`config.mk`:
```
export PLATFORM = ihp-sg13g2
export DESIGN_NAME = mult_sched_ctrl
export DESIGN_NICKNAME = d
export VERILOG_FILES = /design/src/rtl/mult_sched_ctrl.sv
export SDC_FILE = /design/constraint.sdc
export NUM_CORES = 1
export LEC_CHECK = 0
export ABC_AREA = 1
export BUFFER_PORTS_ARGS = -buffer_cell sg13g2_buf_2
export CORE_MARGIN = 24
export CORE_UTILIZATION = 55
export DETAILED_ROUTE_END_ITERATION = 10
export PLACE_DENSITY = 0.81
export SLEW_MARGIN = 20
export SYNTH_ARGS = -nofsm -noshare
export SYNTH_HDL_FRONTEND = slang
export SYNTH_SLANG_ARGS = --single-unit
export TNS_END_PERCENT = 10
```
`constraint.sdc`:
```
create_clock -name clk -period 3.3 [get_ports clk]
set_clock_uncertainty 0.15 [all_clocks]
set_input_delay 0.495 -clock clk [delete_from_list [all_inputs] [get_ports clk]]
set_output_delay 0.495 -clock clk [all_outputs]
set_load 0.02 [all_outputs]
```
`src/rtl/mult_sched_ctrl.sv`:
```
// Two-requester scheduler for a mode-switchable multiplier with an in-order result FIFO.
// Optional statistics counters are built when MULT_SCHED_STATS_EN is defined.
module mult_sched_ctrl #(
  parameter int LAT        = 2,
  parameter int FIFO_DEPTH = 4
) (
  input  logic        clk,
  input  logic        reset,
`ifdef MULT_SCHED_STATS_EN
  output logic [15:0] stat_ops,
  output logic [15:0] stat_switches,
`endif
  input  logic        req0_valid,
  output logic        req0_ready,
  input  logic        req0_mode,
  input  logic [36:0] req0_a,
  input  logic [36:0] req0_b,
  input  logic        req1_valid,
  output logic        req1_ready,
  input  logic        req1_mode,
  input  logic [36:0] req1_a,
  input  logic [36:0] req1_b,
  output logic [36:0] mul_in1,
  output logic [36:0] mul_in2,
  output logic        mul_mode,
  input  logic [73:0] mul_out,
  output logic        res_valid,
  input  logic        res_ready,
  output logic        res_id,
  output logic        res_mode,
  output logic [73:0] res_data
);

  localparam int PW = (FIFO_DEPTH > 1) ? $clog2(FIFO_DEPTH) : 1;
  localparam int CW = 8;

  typedef enum logic [1:0] {IDLE, DRAIN, SWITCH} state_t;

  state_t          state, state_nx;
  logic            last_grant, lock_vld, lock_id;
  logic            win, win_vld, win_mode, issue, pop, credit_ok;
  logic [36:0]     win_a, win_b;
  logic [LAT-1:0]  vld_p, id_p, mode_p;
  logic            cap_vld, cap_id, cap_mode;
  logic [73:0]     cap_data;
  logic [75:0]     mem [FIFO_DEPTH];
  logic [PW-1:0]   wr_ptr, rd_ptr;
  logic [CW-1:0]   fifo_cnt, inflight;

  function automatic logic [PW-1:0] ptr_inc(input logic [PW-1:0] p);
    return (p == PW'(FIFO_DEPTH - 1)) ? '0 : p + 1'b1;
  endfunction

  function automatic logic [15:0] sat_inc(input logic [15:0] v);
    return (v == 16'hFFFF) ? v : v + 16'd1;
  endfunction

  // A mode-mismatched winner stays locked so the switch it caused is not wasted.
  always_comb begin
    if (lock_vld)                      win = lock_id;
    else if (req0_valid && req1_valid) win = ~last_grant;
    else                               win = req1_valid;
    win_vld  = win ? req1_valid : req0_valid;
    win_mode = win ? req1_mode  : req0_mode;
    win_a    = win ? req1_a     : req0_a;
    win_b    = win ? req1_b     : req0_b;
  end

  always_comb begin
    inflight = CW'(cap_vld);
    for (int i = 0; i < LAT; i++) inflight = inflight + CW'(vld_p[i]);
  end

  // A pop in this cycle frees its slot immediately; needed to sustain one op per cycle.
  assign res_valid = (fifo_cnt != '0);
  assign pop       = res_valid && res_ready;
  assign credit_ok = (inflight + fifo_cnt) < (CW'(FIFO_DEPTH) + CW'(pop));

  always_comb begin
    state_nx = state;
    issue    = 1'b0;
    case (state)
      IDLE: begin
        if (win_vld) begin
          if (win_mode == mul_mode) issue = credit_ok;
          else                      state_nx = DRAIN;
        end
      end
      DRAIN:   if (inflight == '0) state_nx = SWITCH;
      SWITCH:  state_nx = IDLE;
      default: state_nx = IDLE;
    endcase
  end

  assign req0_ready = issue && !win && !reset;
  assign req1_ready = issue &&  win && !reset;

  always_ff @(posedge clk or posedge reset) begin
    if (reset) begin
      state      <= IDLE;
      last_grant <= 1'b1;
      lock_vld   <= 1'b0;
      lock_id    <= 1'b0;
      mul_mode   <= 1'b0;
      mul_in1    <= '0;
      mul_in2    <= '0;
      vld_p      <= '0;
      cap_vld    <= 1'b0;
      wr_ptr     <= '0;
      rd_ptr     <= '0;
      fifo_cnt   <= '0;
    end else begin
      state <= state_nx;
      if (issue) begin
        lock_vld   <= 1'b0;
        last_grant <= win;
        mul_in1    <= win_a;
        mul_in2    <= win_b;
      end else if (state == IDLE && win_vld && win_mode != mul_mode) begin
        lock_vld <= 1'b1;
        lock_id  <= win;
      end
      if (state == SWITCH) mul_mode <= ~mul_mode;
      vld_p   <= (vld_p << 1) | LAT'(issue);
      cap_vld <= vld_p[LAT-1];
      if (cap_vld) wr_ptr <= ptr_inc(wr_ptr);
      if (pop)     rd_ptr <= ptr_inc(rd_ptr);
      fifo_cnt <= fifo_cnt + CW'(cap_vld) - CW'(pop);
    end
  end

  // Issue tags travel with the op; mul_out is captured LAT edges after issue.
  always_ff @(posedge clk) begin
    id_p     <= (id_p << 1)   | LAT'(win);
    mode_p   <= (mode_p << 1) | LAT'(mul_mode);
    cap_id   <= id_p[LAT-1];
    cap_mode <= mode_p[LAT-1];
    cap_data <= mul_out;
    if (cap_vld) mem[wr_ptr] <= {cap_id, cap_mode, cap_data};
  end

  assign {res_id, res_mode, res_data} = res_valid ? mem[rd_ptr] : 76'd0;

`ifdef MULT_SCHED_STATS_EN
  always_ff @(posedge clk or posedge reset) begin
    if (reset) begin
      stat_ops      <= '0;
      stat_switches <= '0;
    end else begin
      if (issue)           stat_ops      <= sat_inc(stat_ops);
      if (state == SWITCH) stat_switches <= sat_inc(stat_switches);
    end
  end
`endif

endmodule

```
* Word level (Yosys, flattened, before mapping) *
Memory sizes are Yosys's and may differ from the RTL's.
Index checks and enable logic that the tools add are counted.

word-level totals
  register bits = 175
  RAM bits = 304
  input bits = 229
  output and inout bits = 154
  logic and storage cells = 78
  memories = 1

cells by class
  $add $sub $neg = 8
  $lt $le $gt $ge = 1
  equality and inequality tests = 9
  multiplexer cells = 20
  bitwise operators = 6
  reduce and logical (&&, ||, !) cells = 16

memories
  memory  depth  width  read ports  clocked after memory_dff  wr ports  RTL line  text
  mem     4      76     1           0                         1         46        logic [75:0] mem [FIFO_DEPTH];

operators by type and width
  operator               number
  $mux W76               1
  $mux W37               2
  $mux W1                11
  $mux W2                5
  $add A3 B8 Y8          1
  $add A8 B1 Y8          1
  $logic_and A1 B1 Y1    8
  $logic_not A8 Y1       1
  $lt A8 B4 Y1           1
  $reduce_bool A8 Y1     1
  $sub A8 B1 Y8          1
  $eq A2 B2 Y1 const B   3
  $ne A2 B2 Y1 const B   3
  $or A2 B1 Y2           3
  $add A2 B1 Y2 const B  2
  $add A3 B1 Y4 const A  1
  $pmux W2 S2            1
  $add A2 B1 Y3          1
  $not A1 Y1             3
  $reduce_and A3 Y1      1
  $add A1 B1 Y2          1
  $eq A2 B1 Y1 const B   1
  $logic_not A1 Y1       2
  $logic_not A2 Y1       1
  other kinds (4)        4

* Logic depth before layout (Yosys ltp) *
Gate-level depths: netlist of the first run.

  depth after elaboration = 10
  depth in mapped cells = 15
  mapped depth without buffers = 12

* Worst setup path before layout of the first run *
No wires, ideal clock.

  path kind = input to output
  from = in req0_valid
  to = out req0_ready
  arrival time = 1.492 ns
  required time = 2.655 ns
  path slack = 1.163 ns
  stages on the path = 11
  path buffers = 2
  cells stage by stage = inv_1 o21ai_1 nand2_1 nand2b_1 o21ai_1 xnor2_1 nor3_2 nand2_2 buf_8 buf_4 nor3_1

between the ends
  word-level cells in the longest chain between the ends = 10
  elaborated cells on any way between the ends = 12
  classes of those cells = eq/ne: 1; mux: 7; reduce/logical: 4

ends and longest elaborated chain
  item                                RTL line  text
  start: declaration                  13        input logic req0_valid,
  $logic_and A1 B1 Y1                 61        else if (req0_valid && req1_valid) win = ~last_grant;
  $mux W1                             61
  $mux W1                             60        if (lock_vld) win = lock_id;
  $mux W1                             64        win_mode = win ? req1_mode : req0_mode;
  $eq A1 B1 Y1                        85        if (win_mode == mul_mode) issue = credit_ok;
  $mux W1                             85
  $mux W1                             84        if (win_vld) begin
  $mux W1                             82        case (state)
  $logic_and A1 B1 Y1 * (2 in a row)  95        assign req0_ready = issue && !win && !reset;
  end: declaration                    14        output logic req0_ready,

Every way passes the cells marked *; elsewhere a longest branch is shown, timed or not.

* Final worst setup path of the first run *
  from = reg rd_ptr[0]
  to = out res_data[16]

between the ends
  word-level cells in the longest chain between the ends = 2

ends and longest elaborated chain
  item                      RTL line  text
  start: declaration        47        logic [PW-1:0] wr_ptr, rd_ptr;
  start signal: assignment  127       if (pop) rd_ptr <= ptr_inc(rd_ptr);
  $mem_v2 Z4 W76            --
  $mux W76                  142       assign {res_id, res_mode, res_data} = res_valid ? mem[rd_ptr] : 76'd0;
  end: declaration          31        output logic [73:0] res_data

No other way between the ends.

==> results.yml, run 1 <==
run_status:
  outcome: "finished, violations left"
  violations: "fanout limit"
synthesis:
  synth_cells: 2306
  yosysUniqueCellTypes: 27
  synth.yosys.seq_area_share_pct: 60.3
  synth_seq_cells: 479
  synth_top_cell_area_share_pct: 60.3
  yosysTopAreaCell: "dfrbpq_1"
  post_synth_main_area_contributors: "dfrbpq_1 (60%), o21ai_1 (13%), nand2_1 (7.6%)"
  yosys_warnings: 1
  syn_avg_cell_area_um2: 16.9
  syn_area_mm2: 0.0389
worst_setup_path:
  crit_path_end_kind: "output pin"
  cp_top_family: "buffers and inverters"
  slowest_delay_ns: 0.30
  startpoint_type: "register"
  cp.arrival_ns: 2.10
  cp.required_ns: 2.65
  critPathMostFrequentCell: "buf_1"
  crit_chain: "inv_1, buf_2, buf_1, buf_1, buf_1, a21oi_1, o21ai_1, a21oi_1, buf_2"
  critPathBufInv: 6
  crit_path_max_fanout: 8
  critPathKind: "register to output pin"
  critPathSlowestCell: "inv_1"
timing:
  tns_ns: 0
  finalCritPeriodShare_pct: 83.3
  setup_viol: 0
  rsz0062_at_grt: "false"
  hold_viol: 0
  max_slew_margin_pct: 81.6
  slew_violations: 0
  drv_fanout: 1
  fmax_ghz: 0.364
  worst_pin_slew_ns: 0.462
  final.min_clock_period_ns: 2.75
floorplanning:
  core-area_mm2: 0.0692
  initial_utilization_pct: 56.2
  die_h_um: 314
  boundaryPins: 383
  row_count: 69
  dieArea_mm2: 0.0985
  die_x_um: 314
  tapCellCount: 0
route:
  drc: 0
  wl_per_cell_um: 25.3
  metal2_length_um: 43400
  dr_wl_metal3_um: 36900
  metal4_length_um: 3170
  totalWireLength_um: 83500
  num_vias: 18400
  drtAntennaViolNets: 0
  vias_per_cell: 5.56
  drtIter0Drc: 1076
  detailedRoute.firstPassIterationCount: 5
run:
  drv_cap: 0
finish:
  regArea_mm2: 0.0235
  multi_input_area_mm2: 0.0128
  fin_cells: 3302
  syn_to_final_growth_pct: 28.9
  fin_area_mm2: 0.0501
  fillers: 2919
  drive_gt1_share_pct: 14.7
  antennaDiodeCount: 0
  layout.nets: 3528
worst_hold_path:
  hp-class: "register to register"
clocking:
  cts_buffers: 77
  cts-root-buf: "buf_8"
  clk_latency_ns: 0.40
  cts_tree: "built"
  cts.sinks: 479
  cts_setup_buffers: 0
  cts_buffer_depth: 3
  clk_pin_slew_ns: 0.02
  htreeDepth: 4
grt:
  grt_use_total_pct: 10.8
  grt_pass1_wl_um: 126000
  grt_pass1_vias: 18500
  overflow: 0
  grt_max_degree: 17
  antenna_found_initial: 0
pwr:
  p_leak_nw: 1590
  vdd_drop_max_mv: 18.0
  p_per_area_mw_per_mm2: 454
placed_design:
  dp.cells: 3149
  portBuffers: 382
  gp_congestion: 0.650
  placed_area_mm2: 0.0453
  dp_hpwl_um: 64400
==> report_power, final <==
| group | internal [mW] | switching [mW] | total (mW) |
|---|---|---|---|
| Sequential | 10.5 | 0.704 | 11.2 |
| Combinational | 2.39 | 3.85 | 6.24 |
| Clock | 3.54 | 1.72 | 5.27 |
==> layer usage <==
layer | vias up | global-route usage, % | part of all wire, %
Metal5 | - | 0 | 0.074
Metal4 | 4 | 0.264 | 3.8
Metal2 | 8321 | 26.6 | 52
Metal1 | 9528 | - | -
Metal3 | 513 | 17.3 | 44
==> synth_stat cells (all sizes together) <==
| master | n |
|---|---|
| o21ai | 537 |
| dfrbpq | 479 |
| nand2 | 415 |
| nand2b | 230 |
| inv | 179 |
| buf | 172 |
| a21oi | 155 |
| nand3 | 89 |
| nor2 | 14 |
| nor3 | 11 |
| xnor2 | 8 |
| nor2b | 6 |
| xor2 | 6 |
| a21o | 1 |
| a22oi | 1 |
| nand3b | 1 |
| nand4 | 1 |
| tiehi | 1 |
==> cells in the final DEF, fill, tap and decap left out, types with 3 or more instances in the layout <==
cell type,instances
nand2_1,405
xnor2_1,8
tiehi,384
buf_1,247
buf_2,384
inv_1,179
nor3_2,3
nor3_1,8
o21ai_1,537
a21oi_1,155
buf_16,80
nor2_1,8
nor2b_1,5
nand3_1,89
dfrbpq_1,479
nand2_2,10
xor2_1,6
nor2_2,6
dlygate4sd3_1,71
nand2b_1,230
==> cells by family (layout without fill, tap and decap cells) <==
group / Yosys count / count (layout) / share of synthesized area [%]
other: 1 / 384 / 0.0187
AND/OR/NAND/NOR: 767 / 767 / 16.1
buffers and inverters: 351 / 964 / 6.79
XOR/XNOR: 14 / 14 / 0.523
AO/OA/AOI/OAI: 694 / 694 / 16.2
flip-flops: 479 / 479 / 60.3
==> registers in the layout, summed over array words and instances, names as in the netlist <==
register,cells
vld_p,2
mem,304
cap_mode,1
lock_id,1
cap_data,74
id_p,2
cap_id,1
state,2
mul_in1,37
mul_mode,1
cap_vld,1
lock_vld,1
mul_in2,37
wr_ptr,2
mode_p,2
last_grant,1
rd_ptr,2
fifo_cnt,8
==> path summary, 6_finish.rpt <==
kind                                  start            to  slack, ns  cells past startpoint
worst max register to register  fifo_cnt[2]   mul_in2[19]       0.69                     17
worst max-delay path              rd_ptr[0]  res_data[16]       0.55                      9
worst min-delay path                id_p[0]       id_p[1]       0.04                      0
worst min register to register      id_p[0]       id_p[1]       0.04                      0
min in group asynchronous             reset   mul_in1[11]       0.36                      2
max in group asynchronous             reset   mul_in1[33]       1.87                      5
==> worst register-to-register path, delay by kind of cell (launching register included) <==
family	cells	stage delay (ns)
flops	1	0.24
buf+inv	6	1.07
simple gates	9	0.91
compound gates	2	0.14
==> repair_timing <==
action                    in CTS  in global routing
hold endpoints to repair      64                  7
hold buffers                  64                  7
gates resized for setup        0                  0
==> metrics by stage <==
step | power, mW | setup slack (ns) | utilization [%] | hold slack (ns)
finish | 22.8 | 0.552 | 72.4 | 0.0410
global route | 23.8 | 0.312 | 72.4 | 0.000497
CTS | 22.8 | 0.488 | 72.2 | 0.000144
detailed placement | 17.4 | 0.664 | 65.4 | 0.0365
global placement | 17.2 | 0.772 | 65.4 | 0.0355
floorplan | 15.2 | 0.809 | - | 0.0336
==> layout make-up <==
cell class / instances / share of cell area [%]
clock buffers: 81 / 7.29
inverters: 179 / 1.97
repair buffers: 703 / 12.9
multi-input cells: 1475 / 25.5
tie cells: 384 / 5.56
flip-flops and latches: 479 / 46.8
clock inverters: 1 / 0.0109
No activity file was read; power rests on OpenSTA's default activity.
==> run 2: changes to the inputs <==
Settings changed: ABC_AREA 1 to 0.
Clock period 3.3 ns to 2.8 ns, I/O delays scaled along.
==> run 2 against run 1 <==
Net effect: global-route usage fell by 1.2 points; register-to-register slack about the same; synthesized cell count fell by 43%; first-iteration DRC count fell by 49%; clock power is 17% higher; highest routed layer is now Metal4; the flow still finishes with violations (fanout limit); sequential power is essentially flat; worst setup slack got worse by 0.30 ns; synthesized area down 3.1%; total power down 3.3%; non-clock buffer count is 111 lower.
==> results.yml, run 2 <==
run_status:
  outcome: "finished, violations left"
  violations: "fanout limit"
clocking:
  cts_tree: "built"
  cts_setup_buffers: 0
  cts_buffers: 77
  cts-root-buf: "buf_8"
  clk_latency_ns: 0.40
  clk_pin_slew_ns: 0.03
  htreeDepth: 4
  cts_buffer_depth: 3
  cts.sinks: 479
run:
  drv_cap: 0
grt:
  grt_pass1_vias: 14500
  overflow: 0
  grt_max_degree: 17
  grt_use_total_pct: 9.60
  grt_pass1_wl_um: 108000
  antenna_found_initial: 0
synthesis:
  yosys_warnings: 1
  synth_cells: 1315
  synth_seq_cells: 479
  syn_area_mm2: 0.0377
  yosysTopAreaCell: "dfrbpq_1"
  synth_top_flop_cell: "dfrbpq_1"
  ys_top_cells_by_count: "dfrbpq_1 (479), mux2_1 (455), and2_1 (82)"
  yosysUniqueCellTypes: 34
  syn_avg_cell_area_um2: 28.7
  synth.yosys.seq_area_share_pct: 62.2
  post_synth_main_area_contributors: "dfrbpq_1 (62%), mux2_1 (22%), mux4_1 (7.7%)"
  synth_top_cell_area_share_pct: 62.2
  yosysMostFrequentCell: "dfrbpq_1"
worst_hold_path:
  hp-class: "register to register"
pwr:
  vdd_drop_max_mv: 7.19
  p_leak_nw: 1560
  p_total_mw: 22.0
  p_per_area_mw_per_mm2: 452
floorplanning:
  initial_utilization_pct: 56.1
  dieArea_mm2: 0.0960
  row_count: 68
  die_x_um: 310
  boundaryPins: 383
  die_h_um: 310
  core-area_mm2: 0.0672
  tapCellCount: 0
finish:
  reg_top3: "mem x304, cap_data x74"
  largest_reg_flops: 304
  top_register: "mem"
  layout_common_cells: "dfrbpq_1 (479), mux2_1 (455), buf_2 (396), tiehi (384), buf_1 (119)"
  syn_to_final_growth_pct: 29.2
  drive_gt1_share_pct: 21.3
  antennaDiodeCount: 0
  layout.nets: 2497
  final_common_cell: "dfrbpq_1"
timing:
  finalCritPeriodShare_pct: 91.1
  worst_pin_slew_ns: 0.637
  tns_ns: 0
  holdWs_ns: 0.0386
  hold_viol: 0
  fmax_ghz: 0.392
  final.min_clock_period_ns: 2.55
  setup_viol: 0
  drv_fanout: 1
  max_slew_margin_pct: 74.6
  slew_violations: 0
  rsz0062_at_grt: "false"
worst_setup_path:
  crit_path_max_fanout: 8
  cp.arrival_ns: 1.98
  startpoint_type: "register"
  critPathKind: "register to output pin"
  crit_path_end_kind: "output pin"
  cp.required_ns: 2.23
route:
  drc: 0
  wl_per_cell_um: 31.5
  totalWireLength_um: 71600
  detailedRoute.firstPassIterationCount: 4
  drtAntennaViolNets: 0
  num_vias: 12700
  drtIter0Drc: 545
  vias_per_cell: 5.59
placed_design:
  portBuffers: 382
  gp_congestion: 0.628
  dp_hpwl_um: 54800
==> run 2: logic make-up (layout without fill, tap and decap cells) <==
family	Yosys count	in the layout	synth area share, %
AND/OR/NAND/NOR	147	147	3.61
other	1	384	0.0193
flip-flops	479	479	62.2
buffers and inverters	109	682	3.11
AO/OA/AOI/OAI	34	34	0.895
XOR/XNOR	14	14	0.539
multiplexers	531	531	29.6
==> run 2: metrics by stage <==
stage               instances  utilization, %  setup WS [ns]  cell area (um2)
CTS                      2271            72.5          0.144            48700
floorplan                1698               -          0.384            40500
finish                   2271            72.5          0.250            48700
global route             2271            72.5        0.00448            48700
detailed placement       2115            65.2          0.464            43900
global placement         2115            65.2          0.494            43900
==> run 2: layout make-up <==
| cell class | instances | area [um2] |
|---|---|---|
| Inverter | 8 | 43.5 |
| Tie cell | 384 | 2790 |
| Multi-Input combinational cell | 726 | 13100 |
| Sequential cell | 479 | 23500 |
| Timing Repair Buffer | 592 | 5720 |
| Clock buffer | 81 | 3650 |
| Clock inverter | 1 | 5.44 |
| Fill cell | 2597 | 18500 |
==> run 2: layer usage <==
layer   routed length (um)  up-vias  part of all wire [%]  GRT usage (%)
Metal5                   0        -                     0              0
Metal3               33000      136                    46           16.0
Metal1                   -     6743                     -              -
Metal2               37800     5813                    53           23.1
Metal4                 826        0                   1.2         0.0218
==> run 2: path summary, 6_finish.rpt <==
kind,slack (ns),depth (start not counted),start,endpoint
worst max register to register,0.68,10,fifo_cnt[1],mul_in2[14]
worst min-delay path,0.04,0,mode_p[0],mode_p[1]
min in group asynchronous,0.19,2,reset,mul_in1[32]
worst min register to register,0.04,0,mode_p[0],mode_p[1]
worst max-delay path,0.25,8,fifo_cnt[5],res_data[46]
max in group asynchronous,1.75,4,reset,mul_in1[23]
==> run 2: power breakdown <==
group	internal, mW	switching (mW)
sequential	10.9	0.493
clock	4.18	2.00
combinational	2.65	1.78
==> run 2: what timing repair did <==
action                                  in CTS  in global routing
resized for setup                            0                  0
endpoints found under the setup margin       0                  8
hold buffers                                74                  0
hold endpoints to repair                    74                  0
==> run 2: critical path: stages (launching register included) <==
cell and delay [ns]:
dfrbpq_1 0.21, nor4_2 0.26, nand2_1 0.16, or3_1 0.23, buf_1 0.21, buf_1 0.16
buf_1 0.15, and2_1 0.10, buf_2 0.10
